## config.mk

```make
export PLATFORM = ihp-sg13g2
export DESIGN_NAME = ssd_display_arbiter
export DESIGN_NICKNAME = d
export VERILOG_FILES = /design/src/rtl/ssd_display_arbiter.sv
export SDC_FILE = /design/constraint.sdc
export NUM_CORES = 1
export LEC_CHECK = 0
export ABC_CLOCK_PERIOD_IN_PS = 3500
export BUFFER_PORTS_ARGS = -buffer_cell sg13g2_buf_1
export CAP_MARGIN = 40
export CORE_MARGIN = 17
export CORE_UTILIZATION = 57
export CTS_BUF_LIST = sg13g2_buf_4
export DETAILED_ROUTE_END_ITERATION = 12
export MAX_ROUTING_LAYER = Metal4
export PLACE_DENSITY = 0.88
export SYNTH_ARGS = -nofsm -noshare
export SYNTH_HDL_FRONTEND = slang
export SYNTH_SLANG_ARGS = --single-unit
```

## constraint.sdc

```tcl
create_clock -name clk -period 3.5 [get_ports clk]
set_input_delay 0.525 -clock clk [delete_from_list [all_inputs] [get_ports clk]]
set_output_delay 0.525 -clock clk [all_outputs]
set_load 0.01 [all_outputs]
```

## src/rtl/ssd_display_arbiter.sv

```systemverilog
// ssd_display_arbiter: round-robin time-slot arbiter sharing one 4-digit display between four requesters
// Optional SSD_ARB_PRIORITY_EN makes source 0 preempt other owners.
module ssd_display_arbiter #(
  parameter int HOLD_CYCLES = 100_000_000,
  parameter int CNT_W       = 27
) (
  input  logic        clk,
  input  logic        rst,
  input  logic [3:0]  req,
  input  logic [63:0] vals,
  input  logic [15:0] masks,
  output logic [3:0]  grant,
  output logic [1:0]  src,
  output logic        busy,
  output logic [3:0]  digit0,
  output logic [3:0]  digit1,
  output logic [3:0]  digit2,
  output logic [3:0]  digit3,
  output logic [3:0]  mode
);
  typedef enum logic {IDLE, SHOW} state_t;
  state_t state, nstate;
  logic [CNT_W-1:0] cnt, ncnt;
  logic [1:0] ptr, win, own;
  logic found, load;
  assign busy = (state == SHOW);
  always_comb begin
    found = |req;
    win = ptr;
    for (int k = 4; k >= 1; k--) if (req[ptr + 2'(k)]) win = ptr + 2'(k);
    nstate = state;
    ncnt = cnt;
    load = 1'b0;
    if (state == IDLE) begin
      nstate = found ? SHOW : IDLE;
      load = found;
    end else if (!req[src] || cnt == '0) begin
      nstate = found ? SHOW : IDLE;
      load = found;
    end else ncnt = cnt - 1'b1;
`ifdef SSD_ARB_PRIORITY_EN
    if (state == SHOW && req[0] && src != 2'd0) begin
      win = 2'd0;
      load = 1'b1;
      nstate = SHOW;
    end
`endif
    if (load) ncnt = CNT_W'(HOLD_CYCLES - 1);
    own = load ? win : src;
  end
  always_ff @(posedge clk or posedge rst) begin
    if (rst) begin
      state <= IDLE;
      cnt <= '0;
      ptr <= 2'd3;
      src <= 2'd0;
      grant <= 4'd0;
      mode <= 4'd0;
      {digit3, digit2, digit1, digit0} <= 16'd0;
    end else begin
      state <= nstate;
      cnt <= ncnt;
      if (load) begin
        ptr <= win;
        src <= win;
      end
      grant <= (nstate == SHOW) ? 4'b1 << own : 4'd0;
      mode <= (nstate == SHOW) ? masks[4*own +: 4] : 4'd0;
      if (nstate == SHOW) {digit3, digit2, digit1, digit0} <= vals[16*own +: 16];
    end
  end
endmodule

```

# Word level (Yosys, flattened, before mapping)
# Cells that the tools add are included.
# totals
reg_bits,56
inputBits,86
output_inout_bits,27
wordCells,50
# op_classes
n_addsub,4
n_lt_le_gt_ge,4
n_eq_ne,1
n_shift,3
muxes,22
n_reduce_logical,6
# op_table
operator,n
$mux 27,3
$shiftx 64x7->16,1
$logic_not 27->1,1
$sub 27x1->27 const B,1
$shiftx 16x5->4,1
$lt 2x3->1 const B,4
$mux 1,9
$bmux 1 s2,4
$mux 2,4
$mux 4,2
$add 2x2->2 const B,2
$reduce_or 4->1,1
$shl 1x2->4 const A,1
$add 2x1->2 const B,1
$ne 2x2->1 const B,1
$reduce_and 2->1,1
$reduce_bool 2->1,1
$logic_not 1->1,1
$logic_or 1x1->1,1

# Logic depth before layout (Yosys ltp)
# Gate-level depths: netlist (run 1).
# logic_depth
word_depth,9
depth_mapped,9
mapped_depth_nobuf,7

# Least setup slack after synthesis (run 1)
# OpenSTA, ideal clock, no wires.
# synth_timing
path_kind,input to register
from,input port req[1]
to,register digit0[0]
setup_time_ns,0.131
arrival_time_ns,1.721
required_ns,3.369
slack_ns,1.648
cell_stages,9
n_path_buf,2
path_cell_list,nor4_2 -> nor4_2 -> nand4_1 -> a221oi_1 -> buf_4 -> buf_16 -> mux2_1 -> nand2b_2 -> nand4_1
# synth_via
elab_chain_len,8
elab_cells_between_ends,21
classes_between,shift (1); mux (17); reduce/logical (3)
# synth_lines
item,line,rtl
from (decl),9,"input logic [3:0] req,"
$bmux 1 s2,37,end else if (!req[src] || cnt == '0) begin
$mux 1 (implied by the code),37,
$logic_not 1->1,37,
$logic_or 1x1->1,37,
$mux 1,37,
$mux 1,34,if (state == IDLE) begin
$mux 2,-,
$shiftx 64x7->16,69,"if (nstate == SHOW) {digit3, digit2, digit1, digit0} <= vals[16*own +: 16];"
to (signal assigned),69,
to (decl),15,"output logic [3:0] digit0,"
# Parallel ways exist; a longest one is shown, timed or not. The select of a mux whose other input is x is not followed.
# A chain may end at the register's enable or synchronous reset.

# Worst setup path after layout (run 1)
# layout_timing
from,input port req[3]
to,register digit0[2]
# The elaborated chain is that of the path after synthesis.

==> results of run 1 <==
## metal layers
metal | routed length (µm) | up-vias | global-route usage [%]
Metal1 | - | 1443 | -
Metal2 | 6620 | 1296 | 25.1
Metal3 | 4860 | 72 | 13.1
Metal4 | 462 | 0 | 0.372
Metal5 | 0 | - | -
## power by group through the flow
stage	Combinational [mW]	Sequential (mW)	Clock, mW
6_report	0.816	1.14	0.225
5_1_grt	0.897	1.16	0.248
4_1_cts	0.820	1.14	0.228
3_5_place_dp	0.818	1.16	0
3_3_place_gp	0.787	1.15	0
2_1_floorplan	0.612	1.17	0
## worst min-delay path, cell delays in order (launching register included)
cell and delay [ps]:
dfrbpq_1 190, nand2_1 40, a21oi_1 50
## cells in the mapped netlist, types with 4 or more instances
cell,number,share of area (%)
a21oi_1,6,0.98
buf_1,5,0.65
nand4_1,13,2.5
and3_1,4,0.91
a22oi_1,10,1.9
nand3_1,23,3.7
nand2b_1,27,4.4
nor3_1,9,1.5
nor2b_1,8,1.3
mux2_1,19,6.2
inv_1,9,0.88
xnor2_1,8,2.1
nand3b_1,5,1.1
nand2b_2,9,2.3
nor2_1,12,1.6
o21ai_1,14,2.3
dfrbpq_1,56,49
nand2_2,6,1.2
nand2_1,45,5.9
## sequential cells by signal, indices dropped and copies added, names as in the netlist
register,count
grant,4
digit0,4
digit2,4
busy,1
cnt,27
mode,4
src,2
ptr,2
digit1,4
digit3,4
## how the worst min path moves through the flow
stage	from	to	slack (ps)
after global placement	cnt[16]$_DFFE_PP0P_	cnt[16]$_DFFE_PP0P_	280
after global routing	cnt[0]$_DFFE_PP0P_	cnt[0]$_DFFE_PP0P_	330
after detailed placement	cnt[12]$_DFFE_PP0P_	cnt[12]$_DFFE_PP0P_	300
after floorplan	cnt[12]$_DFFE_PP0P_	cnt[12]$_DFFE_PP0P_	270
final	cnt[12]$_DFFE_PP0P_	cnt[12]$_DFFE_PP0P_	310
after CTS	cnt[16]$_DFFE_PP0P_	cnt[16]$_DFFE_PP0P_	310
## final cells by class
type	instances	area share [%]
Clock buffer	9	2.00
Inverter	9	0.749
Multi-Input combinational cell	245	39.9
Sequential cell	56	42.0
Timing Repair Buffer	138	15.3
## through the flow
step / instance area, µm² / setup WS (ps) / power [mW] / hold slack, ps / cells
final: 6540 / 1120 / 2.18 / 305 / 457
after global routing: 6540 / 928 / 2.30 / 330 / 457
after CTS: 6540 / 1130 / 2.19 / 313 / 457
after detailed placement: 6410 / 878 / 1.97 / 298 / 448
after global placement: 6410 / 980 / 1.94 / 283 / 448
after floorplan: 5580 / 1650 / 1.79 / 269 / 323
## logic make-up after synthesis
group | count (synthesis) | share of synthesized area, %
mux | 21 | 7.22
compound gates | 35 | 6.40
xor+xnor | 10 | 2.60
flops | 56 | 49.2
buf+inv | 22 | 4.03
simple gates | 179 | 30.6
==> impl_metrics.py, run 1 <==
metrics = {
    "detailed_routing": {
        "routed_wl_mm": 11.9,
        "drt_iter0_markers": 226,
        "vias": 2811,
        "postRouteAntennaNets": 0,
        "drc_errors": 0,
        "firstDrtPassIters": 4,
        "drt-vias-per-instance": 6.15,
        "wire_per_inst_um": 26.1,
    },
    "worst_setup_path": {
        "critPathMaxFanout": 8,
        "crit_start": "req[3]",
        "worstSetupPathType": "input pin to flip-flop",
        "crit_path_max_incr_delay_ps": 610,
        "regToRegSetupSlack_ps": 1180,
        "crit_required_ps": 3610,
        "critical-path-top-delay-family": "simple AND/OR/NAND/NOR gates",
        "r2r_cells": 8,
        "path_buf_inv": 2,
        "r2r_start": "cnt[2]$_DFFE_PP0P_",
        "worstReg2RegEnd": "digit0[2]$_DFFE_PP0P_",
        "crit_arrival_ps": 2480,
        "cpMaxStageDelayCell": "a221oi_1",
        "crit_chain": "buf_1, nor4_2, nor4_2, nand4_1, a221oi_1, buf_2, mux2_1, nand2b_2, nand4_1",
        "end_kind": "flip-flop",
        "crit_cells": 9,
        "crit_end": "digit0[2]$_DFFE_PP0P_",
        "start_kind": "input pin",
    },
    "sta": {
        "period_minus_slack_ps": 2380,
        "fin_skew_ps": 7.24,
        "fin_tns_setup_ps": 0,
        "rsz0062_at_grt": "false",
        "tightest_slew_ps": 646,
        "setup_violations": 0,
        "final_hold_viol_count": 0,
        "fin_crit_sh_pct": 67.9,
        "relSlewSlack_pct": 74.2,
        "final-max-slew-violation-count": 0,
        "fmax_mhz": 421,
        "drv_fanout": 0,
    },
    "clock_network": {
        "clkTransAtPathRegs_ps": 50,
        "cts-htree-levels": 3,
        "cts_buffer_depth": 2,
        "cts.sinks": 56,
        "ctsResizeCount": 0,
        "numCtsBuffers": 9,
        "worstSkewPairLatency_ps": 230,
        "cts_root_buf": "buf_4",
        "cts_setup_buffers": 0,
        "hold_buffers": 0,
        "tritoncts": "built",
    },
    "synth": {
        "ys_seq_area_share_pct": 49.2,
        "synthCells": 323,
        "ys_seq_elements": 56,
        "netlist_area_um2": 5580,
        "yosys_warnings": 1,
        "synth_nets": 409,
        "ys_types": 35,
        "ys.flop_type": "dfrbpq_1",
        "avgSynthCellArea_um2": 17.3,
    },
    "final_layout": {
        "area.growth.synth_to_final_pct": 17.2,
        "seq_area_um2": 2740,
        "layout_common_cells": "buf_1, dfrbpq_1, nand2_1",
        "multi_input_area_um2": 2610,
        "num_antenna_cells": 0,
        "nFillCells": 437,
        "layout_commonest_cell": "buf_1",
        "final_nets": 545,
        "drive_gt1_share_pct": 6.56,
        "post-route-util_pct": 70.3,
    },
    "floorplan": {
        "die_h_um": 133,
        "taps": 0,
        "pin_count": 113,
        "initial_core_util_pct": 60.0,
        "die_width_um": 133,
        "core_um2": 9300,
        "rows": 25,
        "die_area_um2": 17700,
    },
    "hold_path": {
        "min_delay_path_depth": 2,
        "hp-class": "flip-flop to flip-flop",
    },
    "pwr": {
        "p_int_mw": 1.58,
        "power_density_nw_per_um2": 334,
        "swShare_pct": 27.8,
        "power_switching_mw": 0.606,
        "power_frac_comb_pct": 37.3,
        "p_leak_nw": 208,
        "pwr-share-clk_pct": 10.3,
        "p_seq_share_pct": 52.4,
        "worst_ir_drop_vdd_mv": 4.98,
    },
    "placement": {
        "gp_congestion": 0.712,
        "io_buffers": 112,
        "dp_hpwl_mm": 9.80,
    },
    "flow_run": {
        "maxCapViolations": 0,
    },
    "global_route": {
        "grt_pass1_wl_mm": 18.6,
        "grt_usage_pct": 12.9,
        "antenna_found_initial": 0,
        "grt_pass1_vias": 2889,
        "overflow": 0,
        "grt_start_max_net_pins": 9,
    },
    "outcome": {
        "status": "finished, final reports clean",
    },
}
Power figures use the tool's default switching activity.
==> inputs of run 2 (changes only) <==
ABC_CLOCK_PERIOD_IN_PS = 2400   (was 3500)
CORE_UTILIZATION = 53   (was 57)
PLACE_DENSITY = 0.83   (was 0.88)
clock period = 2.4 ns   (was 3.5 ns; I/O delays follow)
==> run 2 against run 1 <==
Compared with the run above:
- total power is 45% higher
- sequential cell count stayed put
- first-iteration DRC count is 10% lower
- count of clock-buffer cells in the layout stayed put
- final cell count is 0.22% higher
- combinational power is 45% higher
- via count is 1.6% lower
- non-clock buffer count is 1 higher
- register-to-register slack worse by 770 ps
- clock power is 46% higher
- design area is 0.11% higher
- largest power group unchanged
==> impl_metrics.py, run 2 (synthesis gave the netlist of run 1 again) <==
metrics = {
    "sta": {
        "fmax_mhz": 501,
        "final-max-slew-violation-count": 0,
        "final_hold_viol_count": 0,
        "relSlewSlack_pct": 87.8,
        "period_minus_slack_ps": 1990,
        "fin_crit_sh_pct": 83.1,
        "setup_violations": 0,
        "fin_skew_ps": 8.47,
        "rsz0062_at_grt": "false",
        "fin_tns_setup_ps": 0,
        "drv_fanout": 0,
        "fin_hold_ws_ps": 300,
        "tightest_slew_ps": 307,
        "fin_ws_ps": 405,
    },
    "floorplan": {
        "die_area_um2": 18700,
        "core_um2": 10000,
        "pin_count": 113,
        "taps": 0,
        "rows": 26,
        "die_width_um": 137,
        "initial_core_util_pct": 55.5,
        "die_h_um": 137,
    },
    "worst_setup_path": {
        "r2r_start": "cnt[2]$_DFFE_PP0P_",
        "crit_required_ps": 2510,
        "critPathMaxFanout": 7,
        "worstReg2RegEnd": "digit3[3]$_DFFE_PP0P_",
        "worstSetupPathType": "flip-flop to flip-flop",
        "r2r_cells": 8,
        "start_kind": "flip-flop",
        "regToRegSetupSlack_ps": 410,
        "crit_arrival_ps": 2110,
        "end_kind": "flip-flop",
    },
    "detailed_routing": {
        "postRouteAntennaNets": 0,
        "vias": 2765,
        "routed_wl_mm": 11.7,
        "drc_errors": 0,
        "firstDrtPassIters": 4,
        "wire_per_inst_um": 25.5,
        "drt-vias-per-instance": 6.04,
        "drt_iter0_markers": 203,
    },
    "pwr": {
        "pwr-share-clk_pct": 10.4,
        "p_int_mw": 2.30,
        "total_power_mw": 3.17,
        "p_leak_nw": 249,
        "p_seq_share_pct": 52.5,
        "power_density_nw_per_um2": 485,
        "worst_ir_drop_vdd_mv": 5.98,
        "power_switching_mw": 0.877,
        "power_frac_comb_pct": 37.2,
        "swShare_pct": 27.6,
    },
    "final_layout": {
        "layout_common_cells": "buf_1, dfrbpq_1, nand2_1",
        "top_register": "cnt",
        "largest_reg_flops": 27,
        "layout_commonest_cell": "buf_1",
        "finalNonFillerCells": 458,
        "num_antenna_cells": 0,
        "area.growth.synth_to_final_pct": 17.3,
        "final_nets": 546,
        "drive_gt1_share_pct": 6.55,
    },
    "hold_path": {
        "hold_start": "cnt[12]$_DFFE_PP0P_",
        "min_delay_path_depth": 2,
        "min_to": "cnt[12]$_DFFE_PP0P_",
        "hp-class": "flip-flop to flip-flop",
    },
    "placement": {
        "place_ws_ps": 285,
        "dp_hpwl_mm": 9.57,
        "io_buffers": 112,
        "gp_congestion": 0.704,
        "place_inst": 449,
    },
    "clock_network": {
        "cts.sinks": 56,
        "ctsResizeCount": 0,
        "clkTransAtPathRegs_ps": 60,
        "cts_root_buf": "buf_4",
        "hold_buffers": 0,
        "worstSkewPairLatency_ps": 240,
        "tritoncts": "built",
        "numCtsBuffers": 9,
        "cts_setup_buffers": 0,
        "cts-htree-levels": 3,
        "cts_buffer_depth": 2,
    },
    "outcome": {
        "status": "finished, final reports clean",
    },
    "global_route": {
        "grt_pass1_vias": 2884,
        "antenna_found_initial": 0,
        "grt_usage_pct": 11.8,
        "overflow": 0,
        "grt_pass1_wl_mm": 17.9,
        "grt_start_max_net_pins": 9,
    },
    "flow_run": {
        "maxCapViolations": 0,
    },
}
## run 2: cell types whose count changed in the layout (fill, tap and decap cells not counted)
cell | before | now
buf_1 | 137 | 138
## run 2: worst max-delay path, stage by stage (launching register included)
cell,delay (ps)
dfrbpq_1,210
or4_1,280
nor4_2,210
nand4_1,320
a221oi_1,280
buf_1,240
mux2_1,210
nand2b_1,40
nand4_1,80
## run 2: layout make-up
class	instances	area, µm²
Timing Repair Buffer	139	1010
Multi-Input combinational cell	245	2610
Fill cell	517	3500
Clock buffer	9	131
Inverter	9	49.0
Sequential cell	56	2740
## run 2: per-layer routing
layer	track usage, %	share of wire (%)	wire length [µm]	up-vias
Metal4	0.177	4.2	493	0
Metal1	-	-	-	1444
Metal2	22.5	55	6380	1233
Metal3	12.5	41	4790	88
Metal5	-	0	0	-
## run 2: power groups by stage
stage,Combinational [mW],Sequential (mW),Clock (mW)
floorplan,0.892,1.71,0
global placement,1.16,1.68,0
detailed placement,1.18,1.68,0
CTS,1.19,1.67,0.336
global route,1.31,1.68,0.368
finish,1.18,1.67,0.329
## run 2: how the worst max path moves through the flow
stage	startpoint	end	slack [ps]
final	cnt[2]$_DFFE_PP0P_	digit3[3]$_DFFE_PP0P_	410
after global routing	cnt[2]$_DFFE_PP0P_	digit3[3]$_DFFE_PP0P_	250
after CTS	cnt[2]$_DFFE_PP0P_	digit3[3]$_DFFE_PP0P_	390
after detailed placement	req[3]	digit3[3]$_DFFE_PP0P_	280
after global placement	req[1]	digit0[3]$_DFFE_PP0P_	420
after floorplan	req[1]	digit0[0]$_DFFE_PP0P_	710
## run 2: through the flow
stage | utilization [%] | cell area (µm²)
6_report | 65.1 | 6540
5_1_grt | 65.1 | 6540
4_1_cts | 65.1 | 6540
3_5_place_dp | 63.8 | 6410
3_3_place_gp | 63.8 | 6410
2_1_floorplan | - | 5580
